--- config.mk ---
export PLATFORM = ihp-sg13g2
export DESIGN_NAME = mem_stage_flat
export DESIGN_NICKNAME = d
export VERILOG_FILES = /design/src/rtl/mips_pkg.sv /design/src/rtl/mem_stage_if.sv /design/src/rtl/reg32.sv /design/src/rtl/mem_stage.sv /design/src/flat_wrapper.sv
export SDC_FILE = /design/constraint.sdc
export NUM_CORES = 1
export LEC_CHECK = 0
export BUFFER_PORTS_ARGS = -buffer_cell sg13g2_buf_2
export CORE_MARGIN = 30
export CORE_UTILIZATION = 40
export DETAILED_ROUTE_END_ITERATION = 12
export GPL_TIMING_DRIVEN = 0
export PLACE_DENSITY = 0.7
export SKIP_LAST_GASP = 1
export SLEW_MARGIN = 25
export SYNTH_ARGS = -nofsm -noshare
export SYNTH_HDL_FRONTEND = slang
export SYNTH_SLANG_ARGS = --single-unit
--- constraint.sdc ---
create_clock -name clk -period 1 [get_ports clk]
set_input_delay 0.15 -clock clk [delete_from_list [all_inputs] [get_ports clk]]
set_output_delay 0.15 -clock clk [all_outputs]
set_load 0.02 [all_outputs]
--- src/rtl/mips_pkg.sv ---
// Shared definitions for the MIPS pipeline slice around the memory stage.
// Contents:
//   mem_state_t   - memory-stage FSM state (IDLE, ACCESS)
//   DATA_W        - datapath width
//   MEM_TIMEOUT   - ACCESS cycles allowed before the request is abandoned
//   ERR_MISALIGN  - err bit index: misaligned access attempted
//   ERR_TIMEOUT   - err bit index: memory never acknowledged
//   is_aligned()  - word-alignment test on the two address LSBs
package mips_pkg;

  typedef enum logic {
    IDLE   = 1'b0,
    ACCESS = 1'b1
  } mem_state_t;

  localparam int          DATA_W       = 32;
  localparam int unsigned MEM_TIMEOUT  = 255;
  localparam int          ERR_MISALIGN = 0;
  localparam int          ERR_TIMEOUT  = 1;

  function automatic logic is_aligned(input logic [1:0] addr_lsb);
    return addr_lsb == 2'b00;
  endfunction

endpackage

--- src/rtl/mem_stage_if.sv ---
// Data-memory request/acknowledge bus between the memory stage and the
// data memory.
//   req    master->slave  request, held until ack
//   we     master->slave  1=write, 0=read
//   addr   master->slave  word address
//   wdata  master->slave  store data
//   ack    slave->master  single-cycle completion pulse
//   rdata  slave->master  read data, valid while ack=1
interface mem_stage_if;
  import mips_pkg::*;

  logic              req;
  logic              we;
  logic [DATA_W-1:0] addr;
  logic [DATA_W-1:0] wdata;
  logic              ack;
  logic [DATA_W-1:0] rdata;

  modport master (
    output req, we, addr, wdata,
    input  ack, rdata
  );

  modport slave (
    input  req, we, addr, wdata,
    output ack, rdata
  );

endinterface

--- src/rtl/reg32.sv ---
// 32-bit data register with synchronous active-high reset and load enable.
//   clk  in   clock
//   rst  in   synchronous reset, clears q
//   en   in   load d into q on the rising edge
//   d    in   data in
//   q    out  registered data
module reg32 #(
  parameter int DATA_W = 32
) (
  input  logic              clk,
  input  logic              rst,
  input  logic              en,
  input  logic [DATA_W-1:0] d,
  output logic [DATA_W-1:0] q
);

  always_ff @(posedge clk) begin
    if (rst) begin
      q <= '0;
    end else if (en) begin
      q <= d;
    end
  end

endmodule

--- src/rtl/mem_stage.sv ---
// MIPS memory stage with a request/ack data-memory port and the MEM/WB
// pipeline register.
//   clk, rst                    clock, synchronous active-high reset
//   MemRead_in .. zero_in       EX/MEM control bits and ALU zero flag
//   wn_in, alu_in, rd2_in       destination reg, ALU result/address, store data
//   dmem                        data-memory bus (master side)
//   stall                       freeze EX/MEM and earlier stages
//   PCSrc                       branch taken (never masked by stall)
//   RegWrite_out .. alu_out     MEM/WB register outputs
//   err                         sticky flags: [0] misaligned, [1] timeout
module mem_stage
  import mips_pkg::*;
(
  input  logic              clk,
  input  logic              rst,
  input  logic              MemRead_in,
  input  logic              MemWrite_in,
  input  logic              Branch_in,
  input  logic              RegWrite_in,
  input  logic              MemtoReg_in,
  input  logic              zero_in,
  input  logic [4:0]        wn_in,
  input  logic [DATA_W-1:0] alu_in,
  input  logic [DATA_W-1:0] rd2_in,
  mem_stage_if.master       dmem,
  output logic              stall,
  output logic              PCSrc,
  output logic              RegWrite_out,
  output logic              MemtoReg_out,
  output logic [4:0]        wn_out,
  output logic [DATA_W-1:0] rdata_out,
  output logic [DATA_W-1:0] alu_out,
  output logic [1:0]        err
);

  // The counter holds the number of un-acked ACCESS cycles already spent, so
  // the cycle that finds it at MEM_TIMEOUT-1 is the last one allowed: the
  // request is then held for exactly MEM_TIMEOUT cycles.
  localparam logic [7:0] TMO_LAST = 8'(MEM_TIMEOUT - 1);

  mem_state_t        state, state_nx;
  logic [7:0]        cnt;
  logic              we_r;
  logic [DATA_W-1:0] addr_r;
  logic [DATA_W-1:0] wdata_r;
  logic [1:0]        err_r;

  logic mem_op;
  logic aligned;
  logic start;
  logic misalign;
  logic tmo;
  logic capture;
  logic rd_load;

  // A write takes precedence when both read and write are asserted, which
  // falls out of using MemWrite_in alone as the direction bit.
  assign mem_op  = MemRead_in | MemWrite_in;
  assign aligned = is_aligned(alu_in[1:0]);
  assign PCSrc   = Branch_in & zero_in;

  assign dmem.req   = (state == ACCESS);
  assign dmem.we    = we_r;
  assign dmem.addr  = addr_r;
  assign dmem.wdata = wdata_r;
  assign err        = err_r;

  // ---- Stage decode: next state, stall and MEM/WB load controls ----
  always_comb begin
    state_nx = state;
    start    = 1'b0;
    misalign = 1'b0;
    tmo      = 1'b0;
    capture  = 1'b0;
    rd_load  = 1'b0;
    stall    = 1'b0;
    case (state)
      IDLE: begin
        if (!mem_op) begin
          capture = 1'b1;
        end else if (aligned) begin
          start    = 1'b1;
          stall    = 1'b1;
          state_nx = ACCESS;
        end else begin
          misalign = 1'b1;
        end
      end
      ACCESS: begin
        // ack is checked first so a completion on the final allowed cycle
        // is honoured rather than reported as a timeout.
        if (dmem.ack) begin
          capture  = 1'b1;
          rd_load  = ~we_r;
          state_nx = IDLE;
        end else if (cnt == TMO_LAST) begin
          tmo      = 1'b1;
          state_nx = IDLE;
        end else begin
          stall = 1'b1;
        end
      end
      default: state_nx = IDLE;
    endcase
  end

  // ---- FSM, timeout counter, request registers and error flags ----
  always_ff @(posedge clk) begin
    if (rst) begin
      state   <= IDLE;
      cnt     <= 8'd0;
      we_r    <= 1'b0;
      addr_r  <= '0;
      wdata_r <= '0;
      err_r   <= 2'b00;
    end else begin
      state <= state_nx;
      if (start) begin
        we_r    <= MemWrite_in;
        addr_r  <= alu_in;
        wdata_r <= rd2_in;
        cnt     <= 8'd0;
      end else if (state == ACCESS && !dmem.ack && !tmo) begin
        cnt <= cnt + 8'd1;
      end
      if (misalign) begin
        err_r[ERR_MISALIGN] <= 1'b1;
      end
      if (tmo) begin
        err_r[ERR_TIMEOUT] <= 1'b1;
      end
    end
  end

  // ---- MEM/WB control: capture on completion, otherwise a bubble ----
  always_ff @(posedge clk) begin
    if (rst) begin
      RegWrite_out <= 1'b0;
      MemtoReg_out <= 1'b0;
      wn_out       <= 5'd0;
    end else if (capture) begin
      RegWrite_out <= RegWrite_in;
      MemtoReg_out <= MemtoReg_in;
      wn_out       <= wn_in;
    end else begin
      RegWrite_out <= 1'b0;
      MemtoReg_out <= 1'b0;
      wn_out       <= 5'd0;
    end
  end

  // ---- MEM/WB data: bubbles leave both registers holding ----
  reg32 #(.DATA_W(DATA_W)) u_alu_reg (
    .clk (clk),
    .rst (rst),
    .en  (capture),
    .d   (alu_in),
    .q   (alu_out)
  );

  reg32 #(.DATA_W(DATA_W)) u_rdata_reg (
    .clk (clk),
    .rst (rst),
    .en  (rd_load),
    .d   (dmem.rdata),
    .q   (rdata_out)
  );

endmodule
--- src/flat_wrapper.sv ---
// flat-port wrapper written by rule: the top's interface ports become plain ports
module mem_stage_flat import mips_pkg::*;
  (clk, rst, MemRead_in, MemWrite_in, Branch_in, RegWrite_in, MemtoReg_in, zero_in, wn_in, alu_in, rd2_in, stall, PCSrc, RegWrite_out, MemtoReg_out, wn_out, rdata_out, alu_out, err, dmem_req, dmem_we, dmem_addr, dmem_wdata, dmem_ack, dmem_rdata);
  mem_stage_if dmem_i ();
  input  logic clk;
  input  logic rst;
  input  logic MemRead_in;
  input  logic MemWrite_in;
  input  logic Branch_in;
  input  logic RegWrite_in;
  input  logic MemtoReg_in;
  input  logic zero_in;
  input  logic [4:0] wn_in;
  input  logic [DATA_W-1:0] alu_in;
  input  logic [DATA_W-1:0] rd2_in;
  output logic stall;
  output logic PCSrc;
  output logic RegWrite_out;
  output logic MemtoReg_out;
  output logic [4:0] wn_out;
  output logic [DATA_W-1:0] rdata_out;
  output logic [DATA_W-1:0] alu_out;
  output logic [1:0] err;
  output wire logic [$bits(dmem_i.req)-1:0] dmem_req;
  output wire logic [$bits(dmem_i.we)-1:0] dmem_we;
  output wire logic [$bits(dmem_i.addr)-1:0] dmem_addr;
  output wire logic [$bits(dmem_i.wdata)-1:0] dmem_wdata;
  input wire logic [$bits(dmem_i.ack)-1:0] dmem_ack;
  input wire logic [$bits(dmem_i.rdata)-1:0] dmem_rdata;
  assign dmem_req = dmem_i.req;
  assign dmem_we = dmem_i.we;
  assign dmem_addr = dmem_i.addr;
  assign dmem_wdata = dmem_i.wdata;
  assign dmem_i.ack = dmem_ack;
  assign dmem_i.rdata = dmem_rdata;
  mem_stage u_core (.clk(clk), .rst(rst), .MemRead_in(MemRead_in), .MemWrite_in(MemWrite_in), .Branch_in(Branch_in), .RegWrite_in(RegWrite_in), .MemtoReg_in(MemtoReg_in), .zero_in(zero_in), .wn_in(wn_in), .alu_in(alu_in), .rd2_in(rd2_in), .dmem(dmem_i), .stall(stall), .PCSrc(PCSrc), .RegWrite_out(RegWrite_out), .MemtoReg_out(MemtoReg_out), .wn_out(wn_out), .rdata_out(rdata_out), .alu_out(alu_out), .err(err));
endmodule
--- ihp-sg13g2_excerpts/config.mk ---
# Excerpt of ihp-sg13g2/config.mk
# A value set with ?= is a default, which the design's own settings replace.
export DONT_USE_CELLS += \
sg13g2_lgcp_1 \
sg13g2_sighold \
sg13g2_slgcp_1 \
sg13g2_dfrbp_2
export MIN_ROUTING_LAYER    ?= Metal2
export MAX_ROUTING_LAYER    ?= Metal5
--- ihp-sg13g2_excerpts/tech.lef ---
# Excerpt of ihp-sg13g2/lef/sg13g2_tech.lef
LAYER Metal1
  TYPE ROUTING ;
  DIRECTION HORIZONTAL ;
  PITCH 0.42 ;
  WIDTH 0.16 ;
END Metal1
LAYER Metal2
  TYPE ROUTING ;
  DIRECTION VERTICAL ;
  PITCH 0.48 ;
  WIDTH 0.20 ;
END Metal2
LAYER Metal3
  TYPE ROUTING ;
  DIRECTION HORIZONTAL ;
  PITCH 0.42 ;
  WIDTH 0.20 ;
END Metal3
LAYER Metal4
  TYPE ROUTING ;
  DIRECTION VERTICAL ;
  PITCH 0.48 ;
  WIDTH 0.20 ;
END Metal4
LAYER Metal5
  TYPE ROUTING ;
  DIRECTION HORIZONTAL ;
  PITCH 0.42 ;
  WIDTH 0.20 ;
END Metal5
# Excerpt of ihp-sg13g2/lef/sg13g2_stdcell.lef
SITE CoreSite
  CLASS CORE ;
  SIZE 0.48 BY 3.78 ;
END CoreSite
--- ihp-sg13g2_excerpts/setRC.tcl ---
# Excerpt of ihp-sg13g2/setRC.tcl
# kohm/um and pF/um, for estimates until the routed wires are extracted.
set_layer_rc -layer Metal2 -resistance 2.53519E-03 -capacitance 1.69121E-04
set_layer_rc -layer Metal3 -resistance 1.54329E-03 -capacitance 1.82832E-04
set_layer_rc -layer Metal4 -resistance 6.31424E-04 -capacitance 1.66454E-04
set_layer_rc -layer Metal5 -resistance 6.84051E-04 -capacitance 8.57431E-05
set_wire_rc -signal -resistance 2.07259E-03 -capacitance 1.73072E-04
set_wire_rc -clock -resistance 2.48603E-03 -capacitance 1.44812E-04
--- ihp-sg13g2_excerpts/cells.lib ---
/* An excerpt, not the whole library; the values are those that the flow read. Cells: for some kinds
   of gate, the type with the most total area after synthesis. It also covers part of the worst
   setup path after synthesis. Delay tables are given for some arcs of that path. The other tables
   are samples, cut to their first index points. Other cells, attributes and tables are omitted. */
/* ihp-sg13g2/lib/sg13g2_stdcell_typ_1p20V_25C.lib */
library (sg13g2_stdcell_typ_1p20V_25C) {
  delay_model : table_lookup;
  capacitive_load_unit (1,pf);
  leakage_power_unit : "1pW";
  time_unit : "1ns";
  voltage_unit : "1V";
  nom_temperature : 25;
  nom_voltage : 1.2;
  operating_conditions (sg13g2_stdcell_typ_1p20V_25C) {
    process : 1;
    temperature : 25;
    voltage : 1.2;
  }
  lu_table_template (TIMING_DELAY_7x7ds1) {
    variable_1 : input_net_transition;
    variable_2 : total_output_net_capacitance;
  }
  power_lut_template (passive_POWER_7x1ds1) {
    variable_1 : input_transition_time;
  }
  cell (sg13g2_a21oi_1) {
    area : 9.072;
    cell_leakage_power : 114.477;
    pin (Y) {
      direction : "output";
      function : "!((A1*A2)+B1)";
    }
    pin (A1) {
      direction : "input";
      capacitance : 0.00301392;
    }
    pin (A2) {
      direction : "input";
      capacitance : 0.00304949;
    }
    pin (B1) {
      direction : "input";
      capacitance : 0.00287829;
    }
  }
  cell (sg13g2_buf_8) {
    area : 23.5872;
    cell_leakage_power : 692.69;
    pin (X) {
      direction : "output";
      function : "A";
      timing () {
        related_pin : "A";
        timing_sense : positive_unate;
        timing_type : combinational;
        cell_fall (TIMING_DELAY_7x7ds1) {
          index_1 ("0.0186, 0.0966, 0.174, 0.3294, 0.6408, 1.263, 2.5074");
          index_2 ("0.001, 0.1872, 0.312, 0.5184, 0.864, 1.44, 2.4");
          values ( \
            "0.0630408, 0.128584, 0.164302, 0.222447, 0.319423, 0.480942, 0.749679", \
            "0.100198, 0.166951, 0.202729, 0.260967, 0.357986, 0.519298, 0.787991", \
            "0.124937, 0.193854, 0.229647, 0.287936, 0.384826, 0.546217, 0.814808", \
            "0.160674, 0.234479, 0.270332, 0.328381, 0.425315, 0.58644, 0.855168", \
            "0.209615, 0.292884, 0.329405, 0.386781, 0.483137, 0.643491, 0.912004", \
            "0.270826, 0.368124, 0.405768, 0.465241, 0.5607, 0.720198, 0.98756", \
            "0.347584, 0.465706, 0.509064, 0.569767, 0.666411, 0.82741, 1.09411" \
          );
        }
      }
    }
    pin (A) {
      direction : "input";
      capacitance : 0.00856578;
    }
  }
  cell (sg13g2_dfrbpq_1) {
    area : 48.9888;
    cell_leakage_power : 510.516;
    pin (Q) {
      direction : "output";
      function : "IQ";
    }
    pin (CLK) {
      direction : "input";
      capacitance : 0.00276968;
      internal_power () {
        rise_power (passive_POWER_7x1ds1) {
          index_1 ("0.0186, 0.0966");
          values ( \
            "0.0110468, 0.0106605" \
          );
        }
      }
    }
    pin (D) {
      direction : "input";
      capacitance : 0.00141962;
    }
    pin (RESET_B) {
      direction : "input";
      capacitance : 0.00508666;
    }
    ff (IQ,IQN) {
      clear : "RESET_B'";
      clocked_on : "CLK";
      next_state : "D";
    }
  }
  cell (sg13g2_nand2_1) {
    area : 7.2576;
    cell_leakage_power : 81.2456;
    pin (Y) {
      direction : "output";
      function : "!(A*B)";
    }
    pin (A) {
      direction : "input";
      capacitance : 0.00288593;
    }
    pin (B) {
      direction : "input";
      capacitance : 0.00297812;
    }
  }
  cell (sg13g2_nor4_2) {
    area : 21.7728;
    pin (Y) {
      direction : "output";
      function : "!(A+B+C+D)";
      timing () {
        related_pin : "C";
        timing_sense : negative_unate;
        timing_type : combinational;
        cell_rise (TIMING_DELAY_7x7ds1) {
          index_1 ("0.0186, 0.0966, 0.174, 0.3294, 0.6408, 1.263, 2.5074");
          index_2 ("0.001, 0.0468, 0.078, 0.1296, 0.216, 0.36, 0.6");
          values ( \
            "0.0914896, 0.366506, 0.550948, 0.855455, 1.36546, 2.2153, 3.6316", \
            "0.115165, 0.392629, 0.577629, 0.883228, 1.39341, 2.24354, 3.6603", \
            "0.13108, 0.416917, 0.602156, 0.908036, 1.41844, 2.26848, 3.6865", \
            "0.153907, 0.466131, 0.653109, 0.959166, 1.47017, 2.32141, 3.73868", \
            "0.184139, 0.555214, 0.753106, 1.06475, 1.57717, 2.42881, 3.84633", \
            "0.230443, 0.693614, 0.92144, 1.25852, 1.78741, 2.64101, 4.05772", \
            "0.308915, 0.898428, 1.17894, 1.57503, 2.16212, 3.05847, 4.48963" \
          );
        }
      }
    }
    pin (A) {
      direction : "input";
      capacitance : 0.00575888;
    }
    pin (B) {
      direction : "input";
      capacitance : 0.00571716;
    }
    pin (C) {
      direction : "input";
      capacitance : 0.00567206;
    }
    pin (D) {
      direction : "input";
      capacitance : 0.00553397;
    }
  }
}
-- Yosys cells after proc, flatten, opt, wreduce, memory -nomap -nowiden
Index checks and enable logic that the tools add are counted.
- output and inout port bits: 141
- input port bits: 110
- bits in registers: 147
- multiplexer cells: 17
- equality and inequality tests: 1
- reduce and logical (&&, ||, !) cells: 7
- add/subtract/negate cells: 1
- bitwise logic cells: 5
- operator list (operator ; count):
    $mux W1 ; 15
    $add A8 B1 Y8 const B ; 1
    $eq A8 B8 Y1 const B ; 1
    $pmux W1 S2 ; 2
    $reduce_or A2 Y1 ; 2
    $not A1 Y1 ; 3
    $logic_and A1 B1 Y1 ; 2
    $logic_not A1 Y1 ; 2
    $logic_not A2 Y1 ; 1
    $and A1 B1 Y1 ; 1
    $or A1 B1 Y1 ; 1

-- Depth between registers and ports, before layout
- word-level depth: 6
- gate-level depth with buffers: 7
- mapped depth without buffers: 4

-- Cells and area by module
A second synthesis with hierarchy kept.
- cell total of the unflattened synthesis: 634
- area total of the unflattened synthesis: 12131.1 um^2
- modules (own cells, without submodules) (module ; sequential area each (um^2) ; cells each ; times used ; area each (um^2)):
    mem_stage ; 4066.1 ; 354 ; 1 ; 6462.9
    reg32 ; 1567.6 ; 140 ; 2 ; 2834.1

-- Worst setup path after synthesis
No wires, ideal clock.
- kind: reg2reg
- from: register u_core.state (netlist: u_core.dmem.req)
- to: register u_core.wdata_r[25] (netlist: u_core.dmem.wdata[25])
- library setup time: 0.126 ns
- stages on the path, launching flop included: 7
- path slack: -0.027 ns
- arrival time: 0.901 ns
- clock period less this slack: 1.027 ns
- path buffers: 3
- path through: dfrbpq_1 > buf_8 > nor4_2 > buf_8 > buf_8 > nand2b_1 > a21oi_1
- longest elaborated chain between the ends: 1
- ends and longest elaborated chain (element ; line ; RTL):
    from (decl) ; mem_stage.sv:41 ; mem_state_t state, state_nx;
    from (signal assigned) ; mem_stage.sv:117 ; state <= state_nx;
    $mux W1 ; mem_stage.sv:77 ; case (state)
    to (signal assigned) ; mem_stage.sv:121 ; wdata_r <= rd2_in;
    to (decl) ; mem_stage.sv:45 ; logic [DATA_W-1:0] wdata_r;
Every way passes these cells.
A chain may end at the register's enable or synchronous reset.

-- Worst setup path in the final report
- from: register u_core.cnt[2]
- to: output port stall
- longest elaborated chain between the ends: 4
- ends and longest elaborated chain (element ; line ; RTL):
    from (decl) ; mem_stage.sv:42 ; logic [7:0] cnt;
    from (signal assigned) ; mem_stage.sv:124 ; cnt <= cnt + 8'd1;
    $eq A8 B8 Y1 ; mem_stage.sv:96 ; end else if (cnt == TMO_LAST) begin
    $mux W1 ; mem_stage.sv:96 ;
    $mux W1 ; mem_stage.sv:92 ; if (dmem.ack) begin
    $pmux W1 S2 ; mem_stage.sv:77 ;
    to (decl) ; flat_wrapper.sv:16 ; output logic stall;
Every way passes these cells.

-- Use of the excerpt's cells after synthesis
- cells by type (cell ; count ; area of all instances (um^2)):
    dfrbpq_1 ; 147 ; 7201.4
    nand2_1 ; 183 ; 1328.1
    a21oi_1 ; 129 ; 1170.3
    buf_8 ; 18 ; 424.6
    nor4_2 ; 1 ; 21.8
    types not in the excerpt (23) ; 160 ; 1507.8
    total ; 638 ; 11653.9

-- Cell delays on the worst setup path before layout
No wires, ideal clock.
- kind: reg2reg
- launch clock arrival: 0.0000 ns
- arc by arc (cell ; pins ; transitions ; input slew (ns) ; fanout ; load (pF) ; cell delay (ns) ; output arrival (ns)):
    dfrbpq_1 ; CLK to Q ; rise to fall ; 0.0000 ; 2 ; 0.0284 ; 0.2112 ; 0.2112
    buf_8 ; A to X ; fall to fall ; 0.0936 ; 8 ; 0.0283 ; 0.1086 ; 0.3198
    nor4_2 ; C to Y ; fall to rise ; 0.0286 ; 3 ; 0.0198 ; 0.2072 ; 0.5271
    buf_8 ; A to X ; rise to rise ; 0.2245 ; 10 ; 0.0957 ; 0.1692 ; 0.6963
    buf_8 ; A to X ; rise to rise ; 0.0666 ; 10 ; 0.0259 ; 0.0890 ; 0.7853
    nand2b_1 ; A_N to Y ; rise to rise ; 0.0285 ; 1 ; 0.0031 ; 0.0625 ; 0.8478
    a21oi_1 ; A2 to Y ; rise to fall ; 0.0391 ; 1 ; 0.0014 ; 0.0532 ; 0.9009
- arrival time: 0.9009 ns
- data required time: 0.8740 ns
- path slack: -0.0269 ns

==> flow_summary.ini <==
[drt]
ant_nets = 0
first_pass_iters = 4
via_per_inst = 5.09
first_iter_violations = 292
drc_errors = 0
wl_um = 38600
routedWlPerCell_um = 30.0
num_vias = 6557

[worst_setup_path]
reg2reg_depth = 10
critPathLaunchType = flop
cp_top_family = simple AND/OR/NAND/NOR gates
cp.arrival_ns = 1.19
cp_data_required_time_ns = 0.85
slowest_stage = dfrbpq_2
worstSetupEndpointType = output port
critPathBufInv = 1
crit_cells = 4
crit_fanout = 4
path_class = reg2out
critPathMaxStageDelay_ns = 0.20
crit_chain = and4_1 -> nand4_1 -> a21o_2 -> buf_8

[finish]
area_delta_synth_final_pct = 82.1
final_util_pct = 73.2
design_area_um2 = 21200
num_antenna_cells = 0
finalNetCount = 1386
drive_above_1_share_pct = 44.0
stdcell_count = 1287

[pwr]
p_leak_nw = 720
internal-power_mw = 14.1
power_frac_comb_pct = 11.3
sw_frac_of_total_pct = 17.8
power.net_switching_mw = 3.06
power.share.clock_pct = 40.2
seqPwrFrac_pct = 48.4
peakVddDrop_mv = 17.6
p_per_area_nw_per_um2 = 809

[timing]
period_share_pct = 134
finalSetupTns_ns = -18.98
fin_ws_ns = -0.339
fin_worst_hold_slack_ns = 0.0391
fin_crit_ns = 1.34
slew_viol_final = 0
hold_violations = 0
slew_headroom_pct = 89.1
clock_skew_ns = 0.00746
fmax_mhz = 747
rsz0062_at_grt = yes
setup_viol = 140
tightest_slew_ns = 0.272
drv_fanout = 1

[logic_synthesis]
syn_area_um2 = 11700
postSynthCellCount = 638
ys.flop_type = dfrbpq_1
yosysUniqueCellTypes = 28
synthTopCellsByCount = 183 x nand2_1, 147 x dfrbpq_1, 129 x a21oi_1
ys_seq_area_share_pct = 61.8
synth.yosys.warnings = 1
synth.most_common_cell = nand2_1
synth_area_leader_cell = dfrbpq_1
synth_top_cell_area_share_pct = 61.8
synth.avg_cell_area_um2 = 18.3
synthTopCellsByArea = dfrbpq_1 62%, nand2_1 11%, a21oi_1 10%
ys_ff_latch = 147

[die]
fp.dieW_um = 231
start_util_pct = 40.2
boundaryPins = 251
taps = 0
rows = 45
dieHeight_um = 231
coreArea_um2 = 29000
dieArea_um2 = 53200

[outcome]
failed_checks = max-fanout violations, negative setup slack
status = complete, but fails checks

[clocking]
clockBufferDepth = 3
cts_tree = done
clkTransAtPathRegs_ns = 0.03
cts_num_sinks = 147
htree_num_levels = 5
clock-root-buffer = buf_8
clkLatencyLatePin_ns = 0.37
cts_made_buffers = 49

[place]
io_buffers = 249
dp_hpwl_um = 26600
dp_cells = 1073
place_congestion = 0.580
placed_cell_area_um2 = 15300

[global_route]
grt_start_max_net_pins = 17
antenna_found_initial = 0
overflow = 0
grt_pass1_wl_um = 52700
grt_pass1_vias = 6730
grt_usage_pct = 8.90

[worst_hold_path]
min_path_type = in2reg
worstHoldPathCells = 3

[run]
drv_cap = 0
metal layers:
| layer | track usage (%) | vias to the layer above | wire length, um |
|---|---|---|---|
| Metal1 | - | 3335 | - |
| Metal2 | 22.2 | 3100 | 21500 |
| Metal4 | 0.816 | 0 | 1410 |
| Metal3 | 13.6 | 122 | 15600 |
| Metal5 | 0 | - | 0 |
registers in the layout, summed over array words and instances, names as in the netlist:
| name | flops |
|---|---|
| u_core.MemtoReg_out | 1 |
| u_core.RegWrite_out | 1 |
| u_core.cnt | 8 |
| u_core.dmem.addr | 32 |
| u_core.dmem.req | 1 |
| u_core.dmem.wdata | 32 |
| u_core.dmem.we | 1 |
| u_core.err | 2 |
| u_core.u_alu_reg.q | 32 |
| u_core.u_rdata_reg.q | 32 |
| u_core.wn_out | 5 |
cell families after synthesis:
family	after synthesis	share of synthesized area [%]
AOI/OAI and AO/OA	134	10.5
xor gates and xnor gates	7	0.872
buffers and inverters	51	6.09
DFF	147	61.8
other	1	0.0623
and+or+nand+nor	298	20.6
worst paths after layout:
path	slack (ns)	to	startpoint
max	-0.34	stall	u_core.cnt[2]$_SDFFE_PP0P_
min	0.04	u_core.err[0]$_SDFFE_PP0P_	alu_in[1]
max reg2reg	-0.22	u_core.dmem.addr[30]$_SDFFE_PP0P_	u_core.dmem.req$_SDFF_PP0_
min reg2reg	0.28	u_core.dmem.addr[1]$_SDFFE_PP0P_	u_core.dmem.addr[1]$_SDFFE_PP0P_
per-stage QoR:
stage / worst slack [ns] / power, mW
detailed placement: -0.797 / 9.48
floorplan: -0.0123 / 8.95
global route: -0.417 / 17.6
global placement: -0.150 / 9.41
CTS: -0.318 / 16.8
finish: -0.339 / 17.2
power groups by stage:
stage	Combinational (mW)	Sequential (mW)	Clock, mW
2_1_floorplan	0.466	8.48	0
3_3_place_gp	1.05	8.36	0
3_5_place_dp	1.11	8.37	0
4_1_cts	1.52	8.31	6.94
5_1_grt	2.07	8.33	7.25
6_report	1.94	8.31	6.91
area by class of cell:
class / count / area (um2)
Tie cell: 147 / 1070
Multi-Input combinational cell: 439 / 4470
Timing Repair Buffer: 446 / 5910
Buffer: 42 / 976
Clock buffer: 49 / 1500
Fill cell: 1197 / 7760
Sequential cell: 147 / 7210
Inverter: 4 / 21.8
Clock inverter: 13 / 70.8
timing repair:
action                                  in CTS  in global routing
hold buffers                               104                  0
gates resized for setup                     73                265
setup buffers                               32                 35
endpoints found under the hold margin      133                  0
endpoints found under the setup margin     128                147
pin swaps                                    8                120
worst register-to-register path: cells and delay by family (launching register included):
family,cells,stage delay [ns]
AND/OR/NAND/NOR,2,0.19
AO/OA/AOI/OAI,1,0.09
buffers and inverters,7,0.60
flip-flops,1,0.20
cells in the final DEF (no fill, tap or decap):
master / count
buf_2: 260
tiehi: 147
dfrbpq_1: 143
dlygate4sd3_1: 104
nand2_2: 97
nand2_1: 96
a21oi_2: 72
buf_8: 69
nand2b_1: 63
a21oi_1: 58
buf_1: 52
buf_16: 51
inv_1: 17
and2_1: 13
nor2_2: 7
nor2_1: 6
xor2_1: 6
nand3_1: 4
dfrbpq_2: 4
nand4_1: 3
nor2b_1: 2
or2_2: 2
nand3b_1: 2
o21ai_1: 2
and4_1: 1
nor4_2: 1
a21o_2: 1
nor3_2: 1
a21o_1: 1
xnor2_1: 1
buf_4: 1
Note: power is estimated with default switching activity, not from simulation.
